## config.mk

```make
export PLATFORM = asap7
export DESIGN_NAME = pwm_audio_out
export DESIGN_NICKNAME = d
export VERILOG_FILES = /design/src/rtl/acp_audio_pkg.sv /design/src/rtl/mute_ramp.sv /design/src/rtl/pwm_audio_out.sv
export SDC_FILE = /design/constraint.sdc
export NUM_CORES = 1
export LEC_CHECK = 0
export ABC_AREA = 1
export ABC_CLOCK_PERIOD_IN_PS = 610
export BUFFER_PORTS_ARGS = -buffer_cell BUFx4_ASAP7_75t_R
export CAP_MARGIN = 5
export CELL_PAD_IN_SITES_DETAIL_PLACEMENT = 1
export CELL_PAD_IN_SITES_GLOBAL_PLACEMENT = 1
export CORE_MARGIN = 0.5
export CORE_UTILIZATION = 40
export CORNER = WC
export DETAILED_ROUTE_END_ITERATION = 12
export MAX_ROUTING_LAYER = M5
export PLACE_DENSITY_LB_ADDON = 0.12
export RECOVER_POWER = 100
export SETUP_SLACK_MARGIN = 50.0
export SLEW_MARGIN = 5
export SYNTH_ARGS = -nofsm -noshare
export SYNTH_HDL_FRONTEND = slang
export SYNTH_SLANG_ARGS = --single-unit
```

## constraint.sdc

```tcl
# times in ps, capacitances in fF
create_clock -name clk -period 610 [get_ports clk]
set_clock_uncertainty 5 [all_clocks]
set_input_delay 122 -clock clk [delete_from_list [all_inputs] [get_ports clk]]
set_output_delay 122 -clock clk [all_outputs]
set_load 1 [all_outputs]
```

## src/rtl/acp_audio_pkg.sv

```systemverilog
// Shared audio constants, mute state encoding and ramp helper
// for the PWM audio output path.
package acp_audio_pkg;

    localparam logic [7:0] AUDIO_MIDSCALE = 8'd128;
    localparam logic [6:0] RAMP_MAX_STEPS = 7'd127;

    typedef enum logic [1:0] {
        PLAY      = 2'd0,
        RAMP_DOWN = 2'd1,
        MUTED     = 2'd2,
        RAMP_UP   = 2'd3
    } mute_state_e;

    // One unit step of cur toward tgt; holds when already equal.
    function automatic logic [7:0] step_toward(input logic [7:0] cur,
                                               input logic [7:0] tgt);
        if (cur < tgt) begin
            return cur + 8'd1;
        end else if (cur > tgt) begin
            return cur - 8'd1;
        end
        return cur;
    endfunction

endpackage

```

## src/rtl/mute_ramp.sv

```systemverilog
// Mute state machine and duty level register, advanced only at load points.
// PWM_AUDIO_SOFTMUTE_EN selects the ramped four-state mute.
module mute_ramp
    import acp_audio_pkg::*;
(
    input  logic       clk,
    input  logic       rst,
    input  logic       load,
    input  logic       mute,
    input  logic [7:0] audio_in,
    output logic [7:0] level,
    output logic [7:0] level_nxt,
    output logic       muted
);

    mute_state_e state_q, state_d;
    logic [7:0]  level_q, level_d;

`ifdef PWM_AUDIO_SOFTMUTE_EN
    logic [6:0]  step_cnt_q, step_cnt_d;

    // Next state, next level and catch-up step count at each load point
    always_comb begin
        state_d    = state_q;
        level_d    = level_q;
        step_cnt_d = step_cnt_q;
        if (load) begin
            unique case (state_q)
                PLAY: begin
                    level_d = audio_in;
                    if (mute) state_d = RAMP_DOWN;
                end
                RAMP_DOWN: begin
                    level_d = step_toward(level_q, AUDIO_MIDSCALE);
                    if (!mute) begin
                        state_d    = RAMP_UP;
                        step_cnt_d = '0;
                    end else if (level_d == AUDIO_MIDSCALE) begin
                        state_d = MUTED;
                    end
                end
                MUTED: begin
                    level_d = AUDIO_MIDSCALE;
                    if (!mute) begin
                        state_d    = RAMP_UP;
                        step_cnt_d = '0;
                    end
                end
                RAMP_UP: begin
                    level_d    = step_toward(level_q, audio_in);
                    step_cnt_d = step_cnt_q + 7'd1;
                    if (mute) begin
                        state_d = RAMP_DOWN;
                    end else if (level_d == audio_in ||
                                 step_cnt_q == RAMP_MAX_STEPS) begin
                        state_d = PLAY;
                    end
                end
                default: state_d = MUTED;
            endcase
        end
    end

    // State, level and step counter registers
    always_ff @(posedge clk or posedge rst) begin
        if (rst) begin
            state_q    <= MUTED;
            level_q    <= AUDIO_MIDSCALE;
            step_cnt_q <= '0;
        end else begin
            state_q    <= state_d;
            level_q    <= level_d;
            step_cnt_q <= step_cnt_d;
        end
    end
`else
    // Hard mute: park at midscale or pass the sample at each load point
    always_comb begin
        state_d = state_q;
        level_d = level_q;
        if (load) begin
            if (mute) begin
                state_d = MUTED;
                level_d = AUDIO_MIDSCALE;
            end else begin
                state_d = PLAY;
                level_d = audio_in;
            end
        end
    end

    // State and level registers
    always_ff @(posedge clk or posedge rst) begin
        if (rst) begin
            state_q <= MUTED;
            level_q <= AUDIO_MIDSCALE;
        end else begin
            state_q <= state_d;
            level_q <= level_d;
        end
    end
`endif

    assign level     = level_q;
    assign level_nxt = level_d;
    assign muted     = (state_q == MUTED);

endmodule

```

## src/rtl/pwm_audio_out.sv

```systemverilog
// 8-bit sample to 1-bit PWM with prescaler, period strobe and mute.
// Define PWM_AUDIO_SOFTMUTE_EN for the ramped soft mute.
module pwm_audio_out
    import acp_audio_pkg::*;
#(
    parameter int unsigned PRESCALE = 1
)
(
    input  logic       clk,
    input  logic       rst,
    input  logic [7:0] audio_in,
    input  logic       mute,
    output logic       pwm_out,
    output logic       period_strobe,
    output logic [7:0] level,
    output logic       muted
);

    localparam logic [15:0] PRE_LAST = 16'(PRESCALE - 1);

    logic [15:0] pre_cnt_q, pre_cnt_d;
    logic [7:0]  pwm_cnt_q, pwm_cnt_d;
    logic        pwm_out_q, pwm_out_d;
    logic        strobe_q, strobe_d;
    logic        tick, load;
    logic [7:0]  level_nxt;

    assign tick = (pre_cnt_q == PRE_LAST);
    assign load = tick && (pwm_cnt_q == 8'hFF);

    mute_ramp u_mute_ramp (
        .clk       (clk),
        .rst       (rst),
        .load      (load),
        .mute      (mute),
        .audio_in  (audio_in),
        .level     (level),
        .level_nxt (level_nxt),
        .muted     (muted)
    );

    // Counters advance; compare and strobe use the post-edge values
    // so the registered outputs line up with the counter they describe
    always_comb begin
        pre_cnt_d = tick ? 16'd0 : pre_cnt_q + 16'd1;
        pwm_cnt_d = tick ? pwm_cnt_q + 8'd1 : pwm_cnt_q;
        pwm_out_d = (pwm_cnt_d < level_nxt);
        strobe_d  = (pwm_cnt_d == 8'd0) && (pre_cnt_d == 16'd0);
    end

    // Counter and output registers
    always_ff @(posedge clk or posedge rst) begin
        if (rst) begin
            pre_cnt_q <= '0;
            pwm_cnt_q <= '0;
            pwm_out_q <= 1'b0;
            strobe_q  <= 1'b0;
        end else begin
            pre_cnt_q <= pre_cnt_d;
            pwm_cnt_q <= pwm_cnt_d;
            pwm_out_q <= pwm_out_d;
            strobe_q  <= strobe_d;
        end
    end

    assign pwm_out       = pwm_out_q;
    assign period_strobe = strobe_q;

endmodule

```

==> run summary, run 1 <==
Combinational Power Share = 7.5%
Post-DP HPWL = 514 um
hold crit path type = flip-flop to flip-flop
Worst Hold Slack = 94.3 ps
Worst-Skew Late Latency = 78 ps
DP Area = 42.4 um^2
CP max stage delay = 108 ps
Final #Nets = 373
FMAX = 1820 MHz
Reg power frac = 46.8%
Slew @ Worst Pin = 285 ps
htree depth = 2
first-pass GRT wire length = 1100 um
Mapped Area = 37.0 um^2
Setup crit start kind = flip-flop
total number of vias = 2301
area grow syn2layout = 21.5%
Die Y = 10.6 um
initial drt markers = 43
Tcrit/Tclk final = 90.2%
clock share of power = 45.7%
CP Data Arrival Time = 597 ps
PwrDens = 1640 nW/um^2
RSZ-0062 raised after global routing = yes
Die Span X = 10.6 um
fin. max-slew vios = 0
Syn Inst Count = 274
Routed WL = 651 um
port bufs = 21
clk root buf = BUFx2
GPL Wtd Cong = 0.558
Tot GR Track Use = 10.1%
CTS max path bufs = 2
TNS Setup = 0 ps
Residual DRC = 0
Internal = 52.7 uW
Primary FF master, synth = DFFASRHQNx1
CP Buf/Inv Count = 1
status = finished clean
Synth Register Bits = 35
Yosys cell types = 24
Area contributors post-synth = DFFASRHQNx1 (36%), NAND2x1 (11%), NOR2x1 (7.1%)
Peak VDD IR = 0.718 mV
Inserted Clock Buffers = 5
sequential area share after synthesis = 35.9%
nature of the critical path endpoint = flip-flop
Switching Power = 20.4 uW
drt wl/cell = 1.50 um
Worst-path clk slew = 52 ps
FP Rows = 35
fraction of layout cells with a size suffix above 1 = 32.0%
critical path class = flip-flop to flip-flop
Async S/R FF share, synth = 100%
Antenna Nets Post-Route = 0
vias in the first global route = 2397
top cell type by total area after synthesis = DFFASRHQNx1
Worst EP required = 656 ps
CTS Sinks = 35
Max Cap Violations = 0
switch share = 27.7%
Yosys top cell area share = 35.9%
Top Ports = 22
Rel. slew slack = 10.8%
grt ovf = 0
worst-path fanout max = 7
largest net degree at the start of global routing = 21
n_diodes = 0
Hold-fix buffers, CTS = 0
Avg Cell Area, Syn = 0.135 um^2
total core area = 90.3 um^2
CP max stage cell = DFFASRHQNx1
CP Cell Sequence = NAND2x1 -> NOR2x2 -> NAND2x2 -> NOR2x1 -> NAND2x2 -> INVx6 -> OAI21x1 -> NAND2x2 -> NAND2x1 -> NOR2x1 -> NAND2x1 -> NOR2x1 -> NOR2x2
final hold vios = 0
Filler cells = 662
leak pwr = 0.562 uW
CTS tree = built
Die Footprint = 113 um^2
final core utilization = 49.7%
fin crit period = 550 ps
Final Setup Violations = 0
CP delay by family, top = simple AND/OR/NAND/NOR gates
Synth warnings = 1
Initial Utilization = 40.9%
DRT Pass-1 Iters = 4
vias per cell = 5.31
final instance area = 44.9 um^2
==> sequential cells by signal, summed over array words and instances, names as in the netlist <==
| register | flops |
|---|---|
| pre_cnt_q | 16 |
| pwm_cnt_q | 8 |
| u_mute_ramp.state_q | 1 |
| pwm_out | 1 |
| u_mute_ramp.level | 8 |
| period_strobe | 1 |
==> power groups by stage <==
stage | Sequential [uW] | Clock [uW] | Combinational [uW]
after floorplan | 35.6 | 0 | 3.57
after global placement | 35.6 | 0 | 5.53
after detailed placement | 35.6 | 0 | 5.53
after CTS | 34.4 | 34.7 | 5.58
after global routing | 34.4 | 36.2 | 5.95
final | 34.4 | 33.6 | 5.55
==> cell usage after synthesis (3+ instances only) <==
cell type,number
AND2x2,18
AO21x1,3
AOI21x1,14
BUFx6f,4
DFFASRHQNx1,35
INVx1,42
NAND2x1,47
NAND2x2,13
NAND3x1,10
NOR2x1,30
NOR2x2,8
NOR3x1,6
OAI21x1,18
XOR2x2,12
==> metal layers <==
metal  vias up  global-route usage (%)  wire length (um)
M7           -                       -                 0
M6           0                       -                 0
M5           0                    1.73                11
M4          11                    1.42                16
M3          48                    17.1               357
M2        1271                    17.4               265
M1         971                       -                 -
==> kinds of logic (layout without fill, tap and decap cells) <==
group           Yosys count  in the layout  synth area share, %
flops                    35             35                 35.9
compound gates           37             37                 11.5
simple gates            138            138                 39.2
other cells               1             35                0.118
buf+inv                  49            104                 7.26
xor+xnor                 14             14                 6.07
==> cell usage in the layout, fill, tap and decap left out, types with 2 or more instances in the layout <==
cell | netlist | final
NAND2x2 | 13 | 12
BUFx4 | 0 | 21
XOR2x2 | 12 | 12
INVx1 | 42 | 42
NOR2x1 | 30 | 31
AO21x1 | 3 | 3
XNOR2x2 | 2 | 2
AOI21x1 | 14 | 14
BUFx2 | 2 | 37
NAND2x1 | 47 | 48
OR2x2 | 2 | 2
NOR3x1 | 6 | 6
DFFASRHQNx1 | 35 | 35
NOR2x2 | 8 | 7
OAI21x1 | 18 | 18
NAND3x1 | 10 | 10
AND2x2 | 18 | 18
OR3x1 | 2 | 2
BUFx8 | 0 | 2
TIEHIx1 | 1 | 35
==> final cells by class <==
type	count	area [um^2]	area share (%)
clock buffers	8	0.787	1.75
well taps	70	2.04	4.54
tie cells	35	1.53	3.41
flip-flops and latches	35	13.3	29.5
inverters	43	1.95	4.35
multi-input cells	189	20.8	46.4
repair buffers	53	4.49	10.0
==> metrics by stage <==
step           std cells  total power, uW  setup WS, ps
3_3_place_gp         399             41.1          49.4
5_1_grt              433             76.6          32.7
6_report             433             73.6          59.5
4_1_cts              421             74.7          55.1
3_5_place_dp         399             41.1          39.9
2_1_floorplan        308             39.2          80.5
==> worst paths after layout <==
kind | to | slack (ps) | depth (start not counted) | from
min in group asynchronous | pwm_out | 119 | 2 | rst
setup / recovery | pwm_out | 60 | 13 | pre_cnt_q[0]
hold / removal | u_mute_ramp.level[5] | 94 | 1 | u_mute_ramp.level[5]
setup reg to reg | pwm_out | 60 | 13 | pre_cnt_q[0]
hold reg to reg | u_mute_ramp.level[5] | 94 | 1 | u_mute_ramp.level[5]
max in group asynchronous | pre_cnt_q[11] | 300 | 3 | rst
==> what timing repair did <==
action                                  in CTS  in global routing
pin swaps                                    1                  2
endpoints found under the setup margin       1                  2
setup buffers                               14                 12
resized for setup                            0                  1
Note: power is estimated with default switching activity, not from simulation.
==> inputs of run 2 (changes only) <==
--- a/config.mk
+++ b/config.mk
@@ -6,12 +6,12 @@
 export NUM_CORES = 1
 export LEC_CHECK = 0
 export ABC_AREA = 1
-export ABC_CLOCK_PERIOD_IN_PS = 610
+export ABC_CLOCK_PERIOD_IN_PS = 590
 export BUFFER_PORTS_ARGS = -buffer_cell BUFx4_ASAP7_75t_R
 export CAP_MARGIN = 5
 export CELL_PAD_IN_SITES_DETAIL_PLACEMENT = 1
 export CELL_PAD_IN_SITES_GLOBAL_PLACEMENT = 1
-export CORE_MARGIN = 0.5
+export CORE_MARGIN = 1
 export CORE_UTILIZATION = 40
 export CORNER = WC
 export DETAILED_ROUTE_END_ITERATION = 12
@@ -19,6 +19,7 @@
 export PLACE_DENSITY_LB_ADDON = 0.12
 export RECOVER_POWER = 100
 export SETUP_SLACK_MARGIN = 50.0
+export SKIP_CTS_REPAIR_TIMING = 1
 export SLEW_MARGIN = 5
 export SYNTH_ARGS = -nofsm -noshare
 export SYNTH_HDL_FRONTEND = slang
==> constraint.sdc (replaced) <==
# times in ps, capacitances in fF
create_clock -name clk -period 590 [get_ports clk]
set_clock_uncertainty 5 [all_clocks]
set_input_delay 118 -clock clk [delete_from_list [all_inputs] [get_ports clk]]
set_output_delay 118 -clock clk [all_outputs]
set_load 1 [all_outputs]
==> run summary, run 2 (synthesized netlist as in run 1, its figures left out) <==
status = complete, but fails checks (was finished clean)
failing checks = slew limit
drt wl/cell = 1.56 um (was 1.50 um)
worst-path fanout max = 7 (unchanged)
vias per cell = 5.44 (was 5.31)
Crit Reg-Reg Endpoint = pwm_out (unchanged)
most frequent cells in the layout = NAND2x1 (46), INVx1 (42), BUFx2 (39), DFFASRHQNx1 (35), TIEHIx1 (35) (was NAND2x1 (48), INVx1 (42), BUFx2 (37), DFFASRHQNx1 (35), TIEHIx1 (35))
Tot GR Track Use = 8.33% (was 10.1%)
Combinational Power Share = 7.6% (was 7.5%)
vias in the first global route = 2336 (was 2397)
GPL Wtd Cong = 0.569 (was 0.558)
nature of the critical path endpoint = flip-flop (unchanged)
number of instances in the placed design = 401 (was 399)
FP Rows = 35 (unchanged)
Reg2Reg Setup Slack = 43 ps (was 60 ps)
RSZ-0062 raised after global routing = yes (unchanged)
Setup crit start kind = flip-flop (unchanged)
Tcrit/Tclk final = 92.7% (was 90.2%)
hold path start = u_mute_ramp.level[5] (unchanged)
leak pwr = 0.592 uW (was 0.562 uW)
Filler cells = 678 (was 662)
Max Cap Violations = 0 (unchanged)
grt ovf = 0 (unchanged)
fin. max-slew vios = 24 (was 0)
Slew @ Worst Pin = 332 ps (was 285 ps)
critical path class = flip-flop to flip-flop (unchanged)
Worst-path clk slew = 51 ps (was 52 ps)
DRT Pass-1 Iters = 2 (was 4)
Die Y = 11.6 um (was 10.6 um)
fraction of layout cells with a size suffix above 1 = 34.1% (was 32.0%)
Reg power frac = 46.5% (was 46.8%)
PwrDens = 1670 nW/um^2 (was 1640 nW/um^2)
clock share of power = 45.9% (was 45.7%)
CP Data Arrival Time = 594 ps (was 597 ps)
Routed WL = 688 um (was 651 um)
fin crit period = 547 ps (was 550 ps)
CP max stage cell = DFFASRHQNx1 (unchanged)
Hold Path Depth = 1 (unchanged)
switch share = 28.1% (was 27.7%)
Worst-Skew Late Latency = 78 ps (about the same)
first-pass GRT wire length = 1100 um (about the same)
Peak VDD IR = 0.722 mV (was 0.718 mV)
CP max stage delay = 127 ps (was 108 ps)
Die Span X = 11.6 um (was 10.6 um)
Critical R2R Launch = pre_cnt_q[15] (was pre_cnt_q[0])
Post-DP HPWL = 537 um (was 514 um)
gr busiest metal = M3 (was M2)
sequential cell area = 13.3 um^2 (unchanged)
routed wl M4 = 22 um (was 16 um)
Top Ports = 22 (unchanged)
final hold vios = 0 (unchanged)
Residual DRC = 0 (unchanged)
Rel. slew slack = -3.86% (was 10.8%)
max FFs per register = 16 (unchanged)
initial drt markers = 37 (was 43)
Multi-input gate area = 21.0 um^2 (was 20.8 um^2)
CTS max path bufs = 2 (unchanged)
hold endpoint = u_mute_ramp.level[5] (unchanged)
M3 wire length = 383 um (was 357 um)
Die Footprint = 135 um^2 (was 113 um^2)
Initial Utilization = 40.9% (unchanged)
total number of vias = 2392 (was 2301)
fin cells = 440 (was 433)
CTS tree = built (unchanged)
commonest non-fill, non-tap cell in the layout = NAND2x1 (unchanged)
post-route total power = 76.5 uW (was 73.6 uW)
TNS Setup = 0 ps (unchanged)
GR Util M2 = 13.1% (was 17.4%)
htree depth = 2 (unchanged)
clk root buf = BUFx2 (unchanged)
Internal = 54.4 uW (was 52.7 uW)
final core utilization = 50.8% (was 49.7%)
CP Cell Sequence = NAND2x1 -> NOR2x2 -> NAND2x1 -> NOR2x2 -> BUFx6f -> AOI21x1 -> INVx1 -> NAND2x1 -> OAI21x1 -> BUFx2 -> INVx1 -> AO21x1 -> OAI21x1 -> NOR2x2 (was NAND2x1 -> NOR2x2 -> NAND2x2 -> NOR2x1 -> NAND2x2 -> INVx6 -> OAI21x1 -> NAND2x2 -> NAND2x1 -> NOR2x1 -> NAND2x1 -> NOR2x1 -> NOR2x2)
Worst EP required = 637 ps (was 656 ps)
Switching Power = 21.5 uW (was 20.4 uW)
Final #Nets = 380 (was 373)
largest net degree at the start of global routing = 24 (was 21)
n_diodes = 0 (unchanged)
FMAX = 1830 MHz (was 1820 MHz)
port bufs = 21 (unchanged)
total core area = 90.3 um^2 (unchanged)
register with the most flip-flops = pre_cnt_q (unchanged)
Worst R2R Path Depth = 14 (was 13)
area grow syn2layout = 24.1% (was 21.5%)
Final Setup Violations = 0 (unchanged)
Inserted Clock Buffers = 5 (unchanged)
Antenna Nets Post-Route = 0 (unchanged)
M3 Usage GRT = 14.4% (was 17.1%)
hold crit path type = flip-flop to flip-flop (unchanged)
M4 usage = 1.63% (was 1.42%)
CTS Sinks = 35 (unchanged)
DRT M2 WL = 268 um (was 265 um)
## run 2: final cells by class
class,instances,area share (%)
Inverter,43,4.26
Tie cell,35,3.34
Sequential cell,35,28.9
Multi-Input combinational cell,189,45.9
Timing Repair Buffer,60,11.4
Clock buffer,8,1.72
Tap cell,70,4.45
## run 2: layer usage
metal	vias up	share of wire, %
M1	985	-
M2	1348	39
M3	47	56
M4	12	3.2
M5	0	1.9
M6	0	0
M7	-	0
## run 2: worst max-delay path, delay by kind of cell (launching register included)
family          cells  cell delay, ps
compound gates      4             103
buf+inv             4             104
flops               1             127
simple gates        6             178
## run 2: metrics by stage
stage / setup WS (ps) / cell area [um^2] / hold WS, ps
2_1_floorplan: 60.5 / 38.4 / 86.5
3_3_place_gp: 36.5 / 42.5 / 94.3
3_5_place_dp: 29.7 / 42.5 / 95.8
4_1_cts: 20.0 / 43.3 / 75.9
5_1_grt: 18.8 / 45.9 / 99.8
6_report: 43.0 / 45.9 / 95.0
## run 2: power groups by stage
stage	logic [uW]	registers, uW	clock network [uW]
after global routing	6.24	35.6	37.4
after floorplan	3.68	36.8	0
final	5.81	35.6	35.1
after CTS	5.76	35.6	36.2
after detailed placement	5.76	36.8	0
after global placement	5.72	36.8	0
## run 2: how the worst max path moves through the flow
| stage | from | endpoint | slack (ps) | depth (start not counted) |
|---|---|---|---|---|
| 3_5_place_dp | pre_cnt_q[13] | pwm_out | 30 | 14 |
| 5_1_grt | pre_cnt_q[15] | pwm_out | 19 | 14 |
| 6_report | pre_cnt_q[15] | pwm_out | 43 | 14 |
| 3_3_place_gp | pre_cnt_q[14] | pwm_out | 36 | 14 |
| 4_1_cts | pre_cnt_q[13] | pwm_out | 20 | 14 |
| 2_1_floorplan | pre_cnt_q[15] | pwm_out | 60 | 13 |
==> inputs of run 3 (changes only) <==
--- a/config.mk
+++ b/config.mk
@@ -18,7 +18,7 @@
 export MAX_ROUTING_LAYER = M5
 export PLACE_DENSITY_LB_ADDON = 0.12
 export RECOVER_POWER = 100
-export SETUP_SLACK_MARGIN = 50.0
+export SETUP_SLACK_MARGIN = 15.0
 export SKIP_CTS_REPAIR_TIMING = 1
 export SLEW_MARGIN = 5
 export SYNTH_ARGS = -nofsm -noshare
==> run summary, run 3 (synthesized netlist as in run 1, its figures left out) <==
status = complete, but fails checks (unchanged)
failing checks = slew limit (unchanged)
vias per cell = 5.42 (was 5.44)
CTS max path bufs = 2 (unchanged)
GPL Wtd Cong = 0.569 (unchanged)
Post-DP HPWL = 537 um (unchanged)
Inserted Clock Buffers = 5 (unchanged)
max FFs per register = 16 (unchanged)
n_diodes = 0 (unchanged)
Reg power frac = 46.5% (about the same)
Tcrit/Tclk final = 94.0% (was 92.7%)
CP max stage cell = DFFASRHQNx1 (unchanged)
hold crit path type = flip-flop to flip-flop (unchanged)
final hold vios = 0 (unchanged)
switch share = 28.1% (about the same)
grt ovf = 0 (unchanged)
Hold Path Depth = 1 (unchanged)
Tot GR Track Use = 8.33% (unchanged)
FMAX = 1800 MHz (was 1830 MHz)
Worst R2R Path Depth = 14 (unchanged)
CP Buf/Inv Count = 2 (was 4)
drt wl/cell = 1.57 um (was 1.56 um)
sequential cell area = 13.3 um^2 (unchanged)
first-pass GRT wire length = 1100 um (unchanged)
Peak VDD IR = 0.720 mV (was 0.722 mV)
Setup crit start kind = flip-flop (unchanged)
Multi-input gate area = 20.9 um^2 (was 21.0 um^2)
Top Ports = 22 (unchanged)
fin. max-slew vios = 24 (unchanged)
DRT Pass-1 Iters = 2 (unchanged)
CP delay by family, top = simple AND/OR/NAND/NOR gates (unchanged)
clock share of power = 45.9% (about the same)
critical path class = flip-flop to flip-flop (unchanged)
RSZ-0062 raised after global routing = no (was yes)
largest net degree at the start of global routing = 24 (unchanged)
Final #Nets = 360 (was 380)
Final Setup Violations = 0 (unchanged)
total core area = 90.3 um^2 (unchanged)
Levels on crit path = 14 (unchanged)
most frequent cells in the layout = NAND2x1 (47), INVx1 (42), DFFASRHQNx1 (35), TIEHIx1 (35), NOR2x1 (31) (was NAND2x1 (46), INVx1 (42), BUFx2 (39), DFFASRHQNx1 (35), TIEHIx1 (35))
Worst EP required = 637 ps (about the same)
TNS Setup = 0 ps (unchanged)
CP Data Arrival Time = 602 ps (was 594 ps)
Die Span X = 11.6 um (unchanged)
clk root buf = BUFx2 (unchanged)
Internal = 54.4 uW (about the same)
fin crit period = 554 ps (was 547 ps)
CTS tree = built (unchanged)
Worst-Skew Late Latency = 78 ps (about the same)
Routed WL = 661 um (was 688 um)
fraction of layout cells with a size suffix above 1 = 29.7% (was 34.1%)
DP Area = 42.5 um^2 (unchanged)
Filler cells = 650 (was 678)
final instance area = 44.2 um^2 (was 45.9 um^2)
Residual DRC = 0 (unchanged)
nature of the critical path endpoint = flip-flop (unchanged)
vias in the first global route = 2336 (unchanged)
total number of vias = 2275 (was 2392)
Worst-path clk slew = 50 ps (was 51 ps)
Combinational Power Share = 7.5% (was 7.6%)
Die Y = 11.6 um (unchanged)
Switching Power = 21.5 uW (about the same)
Rel. slew slack = -3.47% (was -3.86%)
Initial Utilization = 40.9% (unchanged)
PwrDens = 1730 nW/um^2 (was 1670 nW/um^2)
FP Rows = 35 (unchanged)
area grow syn2layout = 19.6% (was 24.1%)
htree depth = 2 (unchanged)
Slew @ Worst Pin = 331 ps (was 332 ps)
port bufs = 21 (unchanged)
worst-path fanout max = 7 (unchanged)
leak pwr = 0.552 uW (was 0.592 uW)
Die Footprint = 135 um^2 (unchanged)
CTS Sinks = 35 (unchanged)
initial drt markers = 36 (was 37)
CP Cell Sequence = NAND2x2 -> NOR2x2 -> NAND2x2 -> NOR2x1 -> BUFx3 -> AOI21x1 -> INVx1 -> NAND2x1 -> OAI21x1 -> NAND2x1 -> NOR2x1 -> NAND2x1 -> NOR2x1 -> NOR2x2 (was NAND2x1 -> NOR2x2 -> NAND2x1 -> NOR2x2 -> BUFx6f -> AOI21x1 -> INVx1 -> NAND2x1 -> OAI21x1 -> BUFx2 -> INVx1 -> AO21x1 -> OAI21x1 -> NOR2x2)
Max Cap Violations = 0 (unchanged)
commonest non-fill, non-tap cell in the layout = NAND2x1 (unchanged)
register with the most flip-flops = pre_cnt_q (unchanged)
CP max stage delay = 125 ps (was 127 ps)
Antenna Nets Post-Route = 0 (unchanged)
run 3: cell count changes in the layout (fill, tap and decap cells not counted), sizes merged:
cell,before,now
BUF,68,48
run 3: through the flow:
| stage | utilization [%] | power [uW] | cells | setup slack [ps] | hold WS (ps) |
|---|---|---|---|---|---|
| 2_1_floorplan | - | 40.5 | 308 | 60.5 | 86.5 |
| 3_3_place_gp | 47.1 | 42.5 | 401 | 36.5 | 94.3 |
| 3_5_place_dp | 47.1 | 42.5 | 401 | 29.7 | 95.8 |
| 4_1_cts | 48.0 | 77.6 | 409 | 20.0 | 75.9 |
| 5_1_grt | 48.9 | 79.2 | 420 | 6.55 | 100 |
| 6_report | 48.9 | 76.5 | 420 | 35.6 | 95.2 |
run 3: final cells by class:
| cell class | instances | area share, % |
|---|---|---|
| repair buffers | 40 | 8.38 |
| multi-input cells | 189 | 47.3 |
| clock buffers | 8 | 1.78 |
| inverters | 43 | 4.42 |
| well taps | 70 | 4.62 |
| tie cells | 35 | 3.46 |
| flip-flops and latches | 35 | 30.0 |
run 3: path summary, 6_finish.rpt:
| check | from | endpoint | slack (ps) |
|---|---|---|---|
| max | pre_cnt_q[11] | pwm_out | 36 |
| min | u_mute_ramp.level[5] | u_mute_ramp.level[5] | 95 |
| max reg2reg | pre_cnt_q[11] | pwm_out | 36 |
| min reg2reg | u_mute_ramp.level[5] | u_mute_ramp.level[5] | 95 |
| max in group asynchronous | rst | pre_cnt_q[1] | 269 |
| min in group asynchronous | rst | u_mute_ramp.level[3] | 128 |
run 3: power groups by stage:
stage / registers [uW] / logic (uW) / clock network [uW]
after global placement: 36.8 / 5.72 / 0
after CTS: 35.6 / 5.76 / 36.2
after detailed placement: 36.8 / 5.76 / 0
final: 35.6 / 5.76 / 35.1
after global routing: 35.6 / 6.20 / 37.4
after floorplan: 36.8 / 3.68 / 0
run 3: routing by layer:
metal | vias up | GRT usage [%] | routed length (um)
M7 | - | - | 0
M6 | 0 | - | 0
M5 | 0 | 1.65 | 13
M4 | 12 | 1.63 | 22
M3 | 45 | 14.4 | 361
M2 | 1273 | 13.1 | 264
M1 | 945 | - | -
